===== config.mk =====
export PLATFORM = ihp-sg13g2
export DESIGN_NAME = fir_xifu_ex
export DESIGN_NICKNAME = d
export VERILOG_FILES = /design/src/rtl/fir_xifu_ex.sv
export SDC_FILE = /design/constraint.sdc
export NUM_CORES = 1
export LEC_CHECK = 0
export BUFFER_PORTS_ARGS = -buffer_cell sg13g2_buf_2
export CAP_MARGIN = 20
export CORE_MARGIN = 22
export CORE_UTILIZATION = 38
export CTS_CLUSTER_DIAMETER = 100
export DETAILED_ROUTE_END_ITERATION = 6
export PLACE_DENSITY_LB_ADDON = 0.12
export SLEW_MARGIN = 20
export SYNTH_ARGS = -nofsm -noshare
export SYNTH_HDL_FRONTEND = slang
export SYNTH_SLANG_ARGS = --single-unit

===== constraint.sdc =====
create_clock -name clk_i -period 9.35 [get_ports clk_i]
set_input_delay 1.4025 -clock clk_i [delete_from_list [all_inputs] [get_ports clk_i]]
set_output_delay 1.4025 -clock clk_i [all_outputs]
set_load 0.005 [all_outputs]

===== src/rtl/fir_xifu_ex.sv =====
// Execute stage of the FIR X-interface unit: issues the LDTAP/LDSAM/STSAM memory
// request with a post-increment address and hands the updated pointer to WB.
// Single outstanding transaction; upstream stalls while memory or WB is pending.
// Optional build macro: FIR_XIFU_EX_MISALIGN_CHECK_EN (misaligned base goes
// straight to WB with wb_err_o set and no memory request).
module fir_xifu_ex #(
  parameter int unsigned ADDR_W = 32,
  parameter int unsigned DATA_W = 32
) (
  input  logic              clk_i,
  input  logic              rst_i,
  input  logic              id_valid_i,
  output logic              id_ready_o,
  input  logic [1:0]        id_instr_i,
  input  logic [ADDR_W-1:0] id_base_i,
  input  logic [11:0]       id_offset_i,
  input  logic              id_store_i,
  input  logic [4:0]        id_rs1_i,
  input  logic [4:0]        id_rd_i,
  input  logic              id_kill_i,
  input  logic [DATA_W-1:0] ctrl_sample_i,
  output logic              mem_req_o,
  input  logic              mem_gnt_i,
  output logic [ADDR_W-1:0] mem_addr_o,
  output logic              mem_we_o,
  output logic [3:0]        mem_be_o,
  output logic [DATA_W-1:0] mem_wdata_o,
  output logic              wb_valid_o,
  input  logic              wb_ready_i,
  output logic [1:0]        wb_instr_o,
  output logic [ADDR_W-1:0] wb_next_addr_o,
  output logic [4:0]        wb_rs1_o,
  output logic [4:0]        wb_rd_o,
  output logic              wb_err_o
);

  typedef enum logic [1:0] {StIdle, StReq, StHold} state_t;

  state_t              state_q;
  logic [1:0]          instr_q;
  logic [ADDR_W-1:0]   base_q;
  logic [11:0]         offset_q;
  logic                store_q;
  logic [4:0]          rs1_q;
  logic [4:0]          rd_q;
  logic [DATA_W-1:0]   sample_q;
  logic [ADDR_W-1:0]   next_q;
  // Kill seen while the request was outstanding; result is dropped on grant.
  logic                kill_q;
`ifdef FIR_XIFU_EX_MISALIGN_CHECK_EN
  logic                err_q;
`endif

  logic                accept;
  logic [ADDR_W-1:0]   offset_ext;

  assign accept     = id_valid_i & id_ready_o;
  assign offset_ext = {{(ADDR_W-12){offset_q[11]}}, offset_q};

  // Control FSM and payload registers.
  always_ff @(posedge clk_i or posedge rst_i) begin
    if (rst_i) begin
      state_q  <= StIdle;
      instr_q  <= '0;
      base_q   <= '0;
      offset_q <= '0;
      store_q  <= 1'b0;
      rs1_q    <= '0;
      rd_q     <= '0;
      sample_q <= '0;
      next_q   <= '0;
      kill_q   <= 1'b0;
`ifdef FIR_XIFU_EX_MISALIGN_CHECK_EN
      err_q    <= 1'b0;
`endif
    end else begin
      case (state_q)
        StReq: begin
          // Request is never withdrawn; a kill only suppresses the WB result.
          if (mem_gnt_i) begin
            next_q  <= base_q + offset_ext;
            kill_q  <= 1'b0;
            state_q <= (kill_q | id_kill_i) ? StIdle : StHold;
          end else if (id_kill_i) begin
            kill_q <= 1'b1;
          end
        end
        StHold: begin
          if (!accept && (wb_ready_i || id_kill_i)) begin
            state_q <= StIdle;
          end
        end
        default: ;
      endcase

      // Acceptance happens only in IDLE or HOLD, so it never collides with REQ.
      if (accept) begin
        instr_q  <= id_instr_i;
        base_q   <= id_base_i;
        offset_q <= id_offset_i;
        store_q  <= id_store_i;
        rs1_q    <= id_rs1_i;
        rd_q     <= id_rd_i;
        sample_q <= ctrl_sample_i;
        kill_q   <= 1'b0;
        state_q  <= StReq;
`ifdef FIR_XIFU_EX_MISALIGN_CHECK_EN
        err_q    <= 1'b0;
        if (id_base_i[1:0] != 2'b00) begin
          err_q   <= 1'b1;
          next_q  <= id_base_i;
          state_q <= StHold;
        end
`endif
      end
    end
  end

  // Output decode from state; everything reads 0 while reset is asserted.
  always_comb begin
    id_ready_o     = 1'b0;
    mem_req_o      = 1'b0;
    mem_addr_o     = '0;
    mem_we_o       = 1'b0;
    mem_be_o       = 4'h0;
    mem_wdata_o    = '0;
    wb_valid_o     = 1'b0;
    wb_instr_o     = 2'b00;
    wb_next_addr_o = '0;
    wb_rs1_o       = '0;
    wb_rd_o        = '0;
    wb_err_o       = 1'b0;
    if (!rst_i) begin
      id_ready_o = (state_q == StIdle) | ((state_q == StHold) & wb_ready_i);
      case (state_q)
        StReq: begin
          mem_req_o   = 1'b1;
          mem_addr_o  = base_q;
          mem_we_o    = store_q;
          mem_be_o    = 4'hF;
          mem_wdata_o = store_q ? sample_q : '0;
        end
        StHold: begin
          wb_valid_o     = 1'b1;
          wb_instr_o     = instr_q;
          wb_next_addr_o = next_q;
          wb_rs1_o       = rs1_q;
          wb_rd_o        = rd_q;
`ifdef FIR_XIFU_EX_MISALIGN_CHECK_EN
          wb_err_o       = err_q;
`endif
        end
        default: ;
      endcase
    end
  end

endmodule


==> results.py, run 1 <==
metrics = {
    "pwr": {
        "peakVddDrop_v": 0.001693,
        "p_leak_uw": 1.227,
        "seqPwrFrac_pct": 44.9,
        "p_comb_share_pct": 29.0,
        "p_switching_uw": 770.6,
        "swShare_pct": 28.22,
        "p_int_uw": 1959,
        "power.share.clock_pct": 26.1,
        "p_per_area_nw_per_um2": 166.2,
    },
    "drt": {
        "drtIter0Drc": 205,
        "drt_first_pass_iters": 4,
        "metal4_length_um": 272,
        "ant_nets": 0,
        "wl_metal2_um": 15380,
        "dr.max_layer_used": "Metal4",
        "finalWirelength_um": 31410,
        "drc": 0,
        "wl_per_cell_um": 29.69,
        "via_per_inst": 5.882,
        "metal3_length_um": 15750,
        "vias": 6223,
    },
    "grt": {
        "grt_pass1_vias": 6750,
        "grtUsageTotal_pct": 7.855,
        "grt_max_degree": 17,
        "antenna_found_initial": 0,
        "overflow": 0,
        "grt_pass1_wl_um": 47300,
    },
    "clock_tree": {
        "cts_tree": "built",
        "cts-root-buf": "buf_8",
        "h-tree-depth": 5,
        "cts_buffer_depth": 3,
        "cts_setup_buffers": 0,
        "path_clk_slew_ns": 0.02,
        "clk_latency_ns": 0.37,
        "cts_sinks": 124,
        "ctsHoldBuffers": 0,
        "cts_inserted_buffers": 49,
        "cts-resized-gates": 0,
    },
    "critical_path": {
        "crit_path_max_fanout": 7,
        "worst_ep_arrival_time_ns": 2.46,
        "start_kind": "input port",
        "critPathKind": "in -> out",
        "cp.required_ns": 7.95,
        "worstSetupEndpointType": "output port",
    },
    "floorplan": {
        "placementRows": 49,
        "initial_core_util_pct": 38.32,
        "die_width_um": 230.3,
        "tap_cells": 0,
        "die_h_um": 230.3,
        "pin_count": 212,
        "core_um2": 34410,
        "dieArea_um2": 53030,
    },
    "sta": {
        "max_freq_mhz": 258.9,
        "rsz0062_at_grt": "false",
        "post-route-min-period_ns": 3.862,
        "skew_ns": 0.01233,
        "hold_violations": 0,
        "fanout_violations": 1,
        "fin_tns_setup_ns": 0,
        "tightestPinTransition_ns": 0.4146,
        "maxSlewHeadroom_pct": 83.46,
        "finalSetupViolCount": 0,
        "final_max_slew_viol_count": 0,
        "finalCritPeriodShare_pct": 41.31,
    },
    "cells_and_area": {
        "diodes": 0,
        "nets": 1151,
        "stdcell_area_um2": 16430,
        "layout-drive-gt1-share_pct": 26.09,
        "syn_to_final_growth_pct": 24.62,
    },
    "placed_design": {
        "place_area_um2": 14910,
        "portBuffers": 210,
        "dpl.hpwl_um": 25190,
        "globalplace.congestion": 0.5211,
    },
    "synth": {
        "syn_inst": 793,
        "yosysMostFrequentCell": "dfrbpq_1",
        "syn_area_um2": 13190,
        "yosys-top-cells-count": "dfrbpq_1 (124), and2_1 (121), mux2_1 (80)",
        "yosysSeqAreaShare_pct": 46.07,
        "ys_seq_elements": 124,
        "yosysTopAreaCellShare_pct": 46.07,
        "synth_cell_type_count": 42,
        "synth_fp_nets": 888,
        "synthTopCellsByArea": "dfrbpq_1 (46%), mux2_1 (11%), and2_1 (8.3%), o21ai_1 (4.3%), nand2_1 (4.1%)",
        "avgSynthCellArea_um2": 16.63,
        "yosysWarnings": 1,
        "synth_top_area_cell": "dfrbpq_1",
        "synth-main-ff-cell": "dfrbpq_1",
    },
    "outcome": {
        "violations": "max-fanout violations",
        "status": "finished with violations",
    },
    "hold_path": {
        "hold_path_class": "reg -> reg",
    },
    "flow_run": {
        "drv_cap": 0,
    },
}
## final timing paths
check                                start            endpoint  depth (start not counted)  slack [ns]
min in group asynchronous            rst_i        sample_q[12]                          3        1.48
worst min register to register  next_q[14]          next_q[14]                          2        0.28
worst max register to register  state_q[0]          base_q[16]                         11        7.13
worst max-delay path                 rst_i  wb_next_addr_o[23]                          9        5.49
max in group asynchronous            rst_i          base_q[21]                          8        6.55
worst min-delay path            next_q[14]          next_q[14]                          2        0.28
## registers in the layout (all words and copies together), names as in the netlist
register  cells
sample_q     32
next_q       32
offset_q     12
kill_q        1
rs1_q         5
store_q       1
instr_q       2
rd_q          5
state_q       2
base_q       32
## final cells by class
cell class	instances	area [µm²]
clock buffers	49	1504
fillers	2075	17980
flip-flops and latches	124	6075
repair buffers	285	2449
tie cells	1	7.258
clock inverters	4	21.77
multi-input cells	574	6260
inverters	21	114.3
## power by group through the flow
stage	sequential (µW)	clock, µW	combinational (µW)
5_1_grt	1260	749	889
4_1_cts	1230	720	801
3_5_place_dp	1230	0	795
6_report	1230	713	792
2_1_floorplan	1150	0	673
3_3_place_gp	1230	0	791
## placed cells by master (no fill, tap or decap), types with 9 or more instances in the layout
cell / instances
a21o_1: 11
a21oi_1: 18
a221oi_1: 11
and2_1: 121
buf_1: 75
buf_16: 16
buf_2: 210
buf_8: 33
dfrbpq_1: 124
inv_1: 25
mux2_1: 80
nand2_1: 75
nand2b_1: 11
nand3_1: 20
nand4_1: 20
nor2_1: 37
nor3_1: 13
o21ai_1: 63
xnor2_1: 21
xor2_1: 9
## critical path, stage by stage
cell and delay, ns:
buf_2 0.06, nor2_1 0.07, and2_1 0.15, buf_1 0.15, buf_1 0.16, buf_1 0.13, buf_1 0.14, and2_1 0.12
buf_2 0.08
## metal layers
| metal | GRT usage (%) | vias to the layer above |
|---|---|---|
| Metal5 | 0 | - |
| Metal4 | 0.1012 | 0 |
| Metal3 | 13.83 | 51 |
| Metal2 | 17.90 | 2856 |
| Metal1 | - | 3316 |
## cells by family after synthesis
family	after synthesis	synth area share, %
other cells	1	0.05504
flops	124	46.07
compound gates	113	8.750
mux	81	11.16
simple gates	350	24.26
buf+inv	94	6.399
xor+xnor	30	3.303
## stage by stage
step / hold slack [ns] / worst slack (ns) / total power (µW) / instances / util (%)
final: 0.2791 / 5.488 / 2730 / 1058 / 47.76
after global routing: 0.2946 / 5.319 / 2894 / 1058 / 47.76
after CTS: 0.2813 / 5.456 / 2751 / 1058 / 47.76
after detailed placement: 0.2752 / 5.461 / 2029 / 1005 / 43.32
after global placement: 0.2715 / 5.499 / 2025 / 1005 / 43.32
after floorplan: 0.2614 / 3.870 / 1827 / 793 / -
No activity file was read; power rests on OpenSTA's default activity.
==> run 2, diff against run 1 <==
clock period = 3.6 ns   (was 9.35 ns; I/O delays follow)
==> run 2 against run 1 <==
  * The run still ends with max-fanout violations unresolved
  * Register-to-register slack got worse by 5.6 ns
  * Via count increased by 0.26%
  * Total power increased to 2.6 times the previous value
  * Setup slack got worse by 4.1 ns
  * Utilization about the same
  * Sequential share of layout area about the same
  * Clock power increased to 2.6 times the previous value
  * Cell area about the same
  * Sequential power increased to 2.6 times the previous value
  * Critical path depth decreased by 2
  * First-iteration DRC count increased by 14%
  * Clock-buffer cell count unchanged
  * Critical path type is now reg -> out
  * Largest cell class unchanged
  * Largest power group unchanged
  * Highest routed layer is now Metal5
==> results.py, run 2 (synthesis gave the netlist of run 1 again) <==
metrics = {
    "outcome": {
        "status": "finished with violations",
        "violations": "max-fanout violations",
    },
    "cells_and_area": {
        "nets": 1150,
        "final_common_cell": "buf_2",
        "syn_to_final_growth_pct": 24.59,
        "reg_top3": "base_q x32, next_q x32, sample_q x32",
        "diodes": 0,
        "stdcell_area_um2": 16430,
        "final_cell_mix": "buf_2 (211), dfrbpq_1 (124), and2_1 (121), mux2_1 (80), nand2_1 (75)",
        "layout-drive-gt1-share_pct": 26.30,
        "final_core_util_pct": 47.75,
    },
    "drt": {
        "drtIter0Drc": 233,
        "ant_nets": 0,
        "finalWirelength_um": 31510,
        "drt_first_pass_iters": 4,
        "via_per_inst": 5.903,
        "drc": 0,
        "wl_per_cell_um": 29.81,
        "vias": 6239,
    },
    "critical_path": {
        "worst_ep_arrival_time_ns": 1.72,
        "start_kind": "flop",
        "path_cells": "nor2b_1 -> and2_1 -> buf_1 -> buf_1 -> buf_1 -> and2_1 -> buf_2",
        "cp_top_family": "buffers and inverters",
        "cp_slowest_cell": "dfrbpq_1",
        "cpMostUsedCell": "buf_1",
        "worst-path-buf-inv": 4,
        "crit_path_max_fanout": 8,
        "slowest_delay_ns": 0.21,
        "cp.required_ns": 3.06,
        "critPathKind": "reg -> out",
        "worstSetupEndpointType": "output port",
    },
    "flow_run": {
        "drv_cap": 0,
    },
    "grt": {
        "grt_max_degree": 17,
        "grt_pass1_vias": 6805,
        "grtUsageTotal_pct": 7.829,
        "antenna_found_initial": 0,
        "grt_pass1_wl_um": 46860,
        "overflow": 0,
    },
    "pwr": {
        "p_leak_uw": 1.232,
        "p_switching_uw": 1997,
        "seqPwrFrac_pct": 44.9,
        "p_comb_share_pct": 29.1,
        "peakVddDrop_v": 0.005120,
        "p_per_area_nw_per_um2": 431.3,
        "power.share.clock_pct": 26.0,
        "swShare_pct": 28.19,
        "total_power_uw": 7086,
        "p_int_uw": 5087,
    },
    "sta": {
        "skew_ns": 0.01908,
        "fanout_violations": 1,
        "hold_slack_ns": 0.2812,
        "final_max_slew_viol_count": 0,
        "hold_violations": 0,
        "maxSlewHeadroom_pct": 84.05,
        "rsz0062_at_grt": "false",
        "tightestPinTransition_ns": 0.3998,
        "finalSetupViolCount": 0,
        "fin_tns_setup_ns": 0,
        "max_freq_mhz": 443.2,
        "post-route-min-period_ns": 2.256,
        "finalCritPeriodShare_pct": 62.67,
    },
    "floorplan": {
        "dieArea_um2": 53030,
        "tap_cells": 0,
        "die_h_um": 230.3,
        "initial_core_util_pct": 38.32,
        "die_width_um": 230.3,
        "pin_count": 212,
        "core_um2": 34410,
        "placementRows": 49,
    },
    "clock_tree": {
        "ctsHoldBuffers": 0,
        "clk_latency_ns": 0.38,
        "cts_tree": "built",
        "cts-root-buf": "buf_8",
        "path_clk_slew_ns": 0.02,
        "h-tree-depth": 5,
        "cts-resized-gates": 0,
        "cts_setup_buffers": 0,
        "cts_inserted_buffers": 49,
        "cts_sinks": 124,
        "cts_buffer_depth": 3,
    },
    "placed_design": {
        "globalplace.congestion": 0.5345,
        "dpl.hpwl_um": 25410,
        "place_area_um2": 14900,
        "portBuffers": 210,
    },
    "hold_path": {
        "hold_path_class": "reg -> reg",
    },
}
## run 2: tightest hold or removal path, stage by stage (launching register included)
cell	delay, ns
dfrbpq_1	0.17
nand2_1	0.03
o21ai_1	0.04
## run 2: per-layer routing
| layer | up-vias | global-route usage (%) | wire length [µm] |
|---|---|---|---|
| Metal5 | - | 0 | 45 |
| Metal1 | 3311 | - | - |
| Metal3 | 72 | 13.98 | 15860 |
| Metal2 | 2849 | 17.69 | 15290 |
| Metal4 | 7 | 0 | 323 |
## run 2: final timing paths
path	start	endpoint	slack (ns)	depth (start not counted)
max in group asynchronous	rst_i	next_q[19]	2.34	5
worst max-delay path	state_q[0]	mem_addr_o[19]	1.34	7
min in group asynchronous	rst_i	next_q[0]	0.40	2
worst max register to register	base_q[1]	next_q[23]	1.54	9
worst min-delay path	next_q[2]	next_q[2]	0.28	2
worst min register to register	next_q[2]	next_q[2]	0.28	2
## run 2: cell type report
| class | instances | area [µm²] |
|---|---|---|
| Multi-Input combinational cell | 574 | 6260 |
| Fill cell | 2052 | 17980 |
| Timing Repair Buffer | 284 | 2444 |
| Inverter | 21 | 116.1 |
| Clock buffer | 49 | 1504 |
| Clock inverter | 4 | 21.77 |
| Tie cell | 1 | 7.258 |
| Sequential cell | 124 | 6075 |
## run 2: power by group through the flow
stage,clock network (µW),logic (µW),registers (µW)
global placement,0,2060,3200
floorplan,0,1750,2990
CTS,1860,2080,3190
detailed placement,0,2060,3210
finish,1840,2060,3180
global route,1930,2290,3260
## run 2: metrics by stage
step                      worst slack [ns]  cells
after floorplan                     0.8053    793
after global placement               1.514   1004
after detailed placement             1.457   1004
after CTS                            1.305   1057
after global routing                 1.140   1057
final                                1.344   1057
==> run 3, diff against run 2 <==
ABC_AREA = 1   (was not set)
clock period = 1.9 ns   (was 3.6 ns; I/O delays follow)
==> run 3 against run 2 <==
  * The flow finishes with violations (max-fanout violations, negative setup slack)
  * Utilization is 5.4 points higher
  * Cell area is 2.9% higher
  * Combinational power grew to 2.7 times the previous value
  * Clock skew is 0.0028 ns lower
  * Sequential share of layout area is 1.0 points lower
  * Register-to-register slack worse by 1.7 ns
  * Wire length is 6.6% lower
  * Area after synthesis is 7.4% lower
  * Worst hold slack worse by 0.19 ns
  * Largest cell class is now registers
  * Critical path depth is 19 higher
  * Setup slack worse by 1.5 ns
==> results.py, run 3 <==
metrics = {
    "cells_and_area": {
        "syn_to_final_growth_pct": 38.54,
        "final_cell_mix": "buf_2 (228), buf_1 (163), nor2_1 (142), dfrbpq_1 (123), inv_1 (90)",
        "fillers": 1857,
        "multiInputGateArea_um2": 5302,
        "regArea_um2": 6076,
        "nets": 1313,
        "final_core_util_pct": 53.15,
        "layout-drive-gt1-share_pct": 28.36,
        "final_common_cell": "buf_2",
        "diodes": 0,
        "reg_top3": "base_q x32, next_q x32, sample_q x32",
    },
    "synth": {
        "yosysWarnings": 1,
        "syn_inst": 806,
        "yosys-top-cells-count": "nor2_1 (144), dfrbpq_1 (124), inv_1 (89)",
        "synth_comb_area_leader": "simple AND/OR/NAND/NOR gates",
        "synth_compound_area_share_pct": 8.876,
        "avgSynthCellArea_um2": 15.14,
        "synthMuxAreaShare_pct": 5.516,
        "synth_xor_area_share_pct": 4.877,
        "synth_cell_type_count": 27,
        "syn_area_um2": 12200,
        "synth_fp_nets": 901,
        "yosysSeqAreaShare_pct": 49.78,
        "yosysTopAreaCellShare_pct": 49.78,
        "synthTopCellsByArea": "dfrbpq_1 (50%), nor2_1 (8.6%), a21oi_1 (6.0%), mux2_1 (5.4%), nor2b_1 (4.8%)",
        "synth_top_area_cell": "dfrbpq_1",
        "yosysMostFrequentCell": "nor2_1",
        "ys_seq_elements": 124,
        "synth-main-ff-cell": "dfrbpq_1",
        "synth-simple-area-share_pct": 23.83,
    },
    "sta": {
        "fin_tns_setup_ns": -1.095,
        "tightestPinTransition_ns": 0.5174,
        "rsz0062_at_grt": "true",
        "setup_ws_ns": -0.1625,
        "finalCritPeriodShare_pct": 108.6,
        "hold_violations": 0,
        "max_freq_mhz": 484.9,
        "skew_ns": 0.01628,
        "finalSetupViolCount": 10,
        "post-route-min-period_ns": 2.062,
        "maxSlewHeadroom_pct": 79.37,
        "fanout_violations": 1,
        "final_max_slew_viol_count": 0,
    },
    "drt": {
        "drc": 0,
        "wl_per_cell_um": 24.11,
        "vias": 6268,
        "finalWirelength_um": 29420,
        "drt_first_pass_iters": 4,
        "ant_nets": 0,
        "via_per_inst": 5.138,
        "drtIter0Drc": 191,
    },
    "flow_run": {
        "drv_cap": 0,
    },
    "critical_path": {
        "r2r_start": "base_q[0]",
        "worst_ep_arrival_time_ns": 2.31,
        "crit_path_max_fanout": 3,
        "start_kind": "flop",
        "slowest_delay_ns": 0.19,
        "r2r-end": "next_q[29]",
        "setup.worst_path.end": "next_q[29]",
        "cp-startpoint": "base_q[0]",
        "reg2reg_depth": 26,
        "rrSetupSlack_ns": -0.16,
        "cpMostUsedCell": "nand2_2",
        "cp_slowest_cell": "dfrbpq_1",
        "worstSetupEndpointType": "flop",
        "cp.required_ns": 2.14,
        "critPathKind": "reg -> reg",
    },
    "floorplan": {
        "dieArea_um2": 49820,
        "initial_core_util_pct": 38.37,
        "tap_cells": 0,
        "pin_count": 212,
        "die_h_um": 223.2,
        "placementRows": 47,
        "core_um2": 31810,
        "die_width_um": 223.2,
    },
    "placed_design": {
        "dpl.hpwl_um": 22570,
        "globalplace.congestion": 0.5859,
        "portBuffers": 210,
    },
    "grt": {
        "antenna_found_initial": 0,
        "grt_pass1_vias": 6941,
        "overflow": 0,
        "grt_pass1_wl_um": 46840,
        "grtUsageTotal_pct": 8.130,
        "grt_max_degree": 17,
    },
    "outcome": {
        "status": "finished with violations",
        "violations": "max-fanout violations, negative setup slack",
    },
    "clock_tree": {
        "cts_inserted_buffers": 49,
        "h-tree-depth": 5,
        "cts_tree": "built",
        "cts_sinks": 124,
        "path_clk_slew_ns": 0.03,
        "ctsHoldBuffers": 0,
        "clk_latency_ns": 0.38,
        "cts-root-buf": "buf_8",
        "cts_buffer_depth": 3,
    },
    "pwr": {
        "swShare_pct": 28.53,
        "p_int_uw": 10460,
        "p_leak_uw": 1.045,
        "power.share.clock_pct": 23.9,
        "p_comb_share_pct": 37.3,
        "seqPwrFrac_pct": 38.8,
        "p_per_area_nw_per_um2": 865.3,
        "peakVddDrop_v": 0.01109,
        "p_switching_uw": 4173,
    },
    "hold_path": {
        "hold_path_class": "in -> reg",
    },
}
## run 3: cell types whose count changed in the layout (fill, tap and decap cells not counted), moves of 44 or more
cell | previous run | this run
and2_1 | 121 | 3
nor2_1 | 37 | 142
buf_1 | 73 | 163
inv_1 | 24 | 90
a21oi_1 | 18 | 80
nor2b_1 | 5 | 65
mux2_1 | 80 | 36
## run 3: cell families after synthesis
logic type,after synthesis
flip-flops,124
XOR/XNOR,41
multiplexers,37
AO/OA/AOI/OAI,119
buffers and inverters,133
AND/OR/NAND/NOR,351
other,1
## run 3: area by class of cell
class	count	share of cell area, %
repair buffers	404	20.67
multi-input cells	548	31.36
clock buffers	49	8.897
flip-flops and latches	124	35.94
tie cells	1	0.04293
inverters	90	2.962
clock inverters	4	0.1288
## run 3: worst min path at each step
stage | start | to | cells after the start
6_report | id_base_i[9] | base_q[9] | 3
5_1_grt | id_base_i[11] | base_q[11] | 3
4_1_cts | id_base_i[10] | base_q[10] | 3
3_5_place_dp | rd_q[1] | rd_q[1] | 2
3_3_place_gp | next_q[4] | next_q[4] | 2
2_1_floorplan | next_q[4] | next_q[4] | 2
## run 3: power groups by stage
stage | Clock (µW) | Sequential, µW | Combinational [µW]
finish | 3490 | 5680 | 5460
global route | 3690 | 5790 | 6170
CTS | 3550 | 5690 | 5640
detailed placement | 0 | 5710 | 4720
global placement | 0 | 5690 | 4710
floorplan | 0 | 5550 | 3400
## run 3: metal layers
layer | routed length [µm] | track usage, % | part of all wire, %
Metal5 | 0 | 0 | 0
Metal4 | 396 | 0.1490 | 1.3
Metal3 | 13890 | 13.62 | 47
Metal2 | 15130 | 19.38 | 51
## run 3: stage by stage
| step | setup slack, ns | power [µW] | hold slack [ns] | area, µm² | std cells |
|---|---|---|---|---|---|
| after floorplan | 0.06600 | 8948 | 0.2649 | 12210 | 806 |
| after detailed placement | -0.1235 | 10420 | 0.2826 | 14690 | 1083 |
| final | -0.1625 | 14630 | 0.08928 | 16910 | 1220 |
| after global placement | -0.05725 | 10400 | 0.2809 | 14690 | 1083 |
| after CTS | -0.1376 | 14880 | 0.05345 | 17280 | 1280 |
| after global routing | -0.4502 | 15660 | 0.02356 | 16910 | 1220 |
## run 3: repair_timing
action,CTS,global route
resized for setup,6,18
setup buffers,145,22
pin swaps,3,18
endpoints found under the hold margin,0,0
setup endpoints to repair,61,67
## run 3: critical path, delay by kind of cell, from the launching register on
kind / cells / cell delay [ns]
AND/OR/NAND/NOR: 25 / 1.54
AO/OA/AOI/OAI: 1 / 0.17
flip-flops: 1 / 0.19
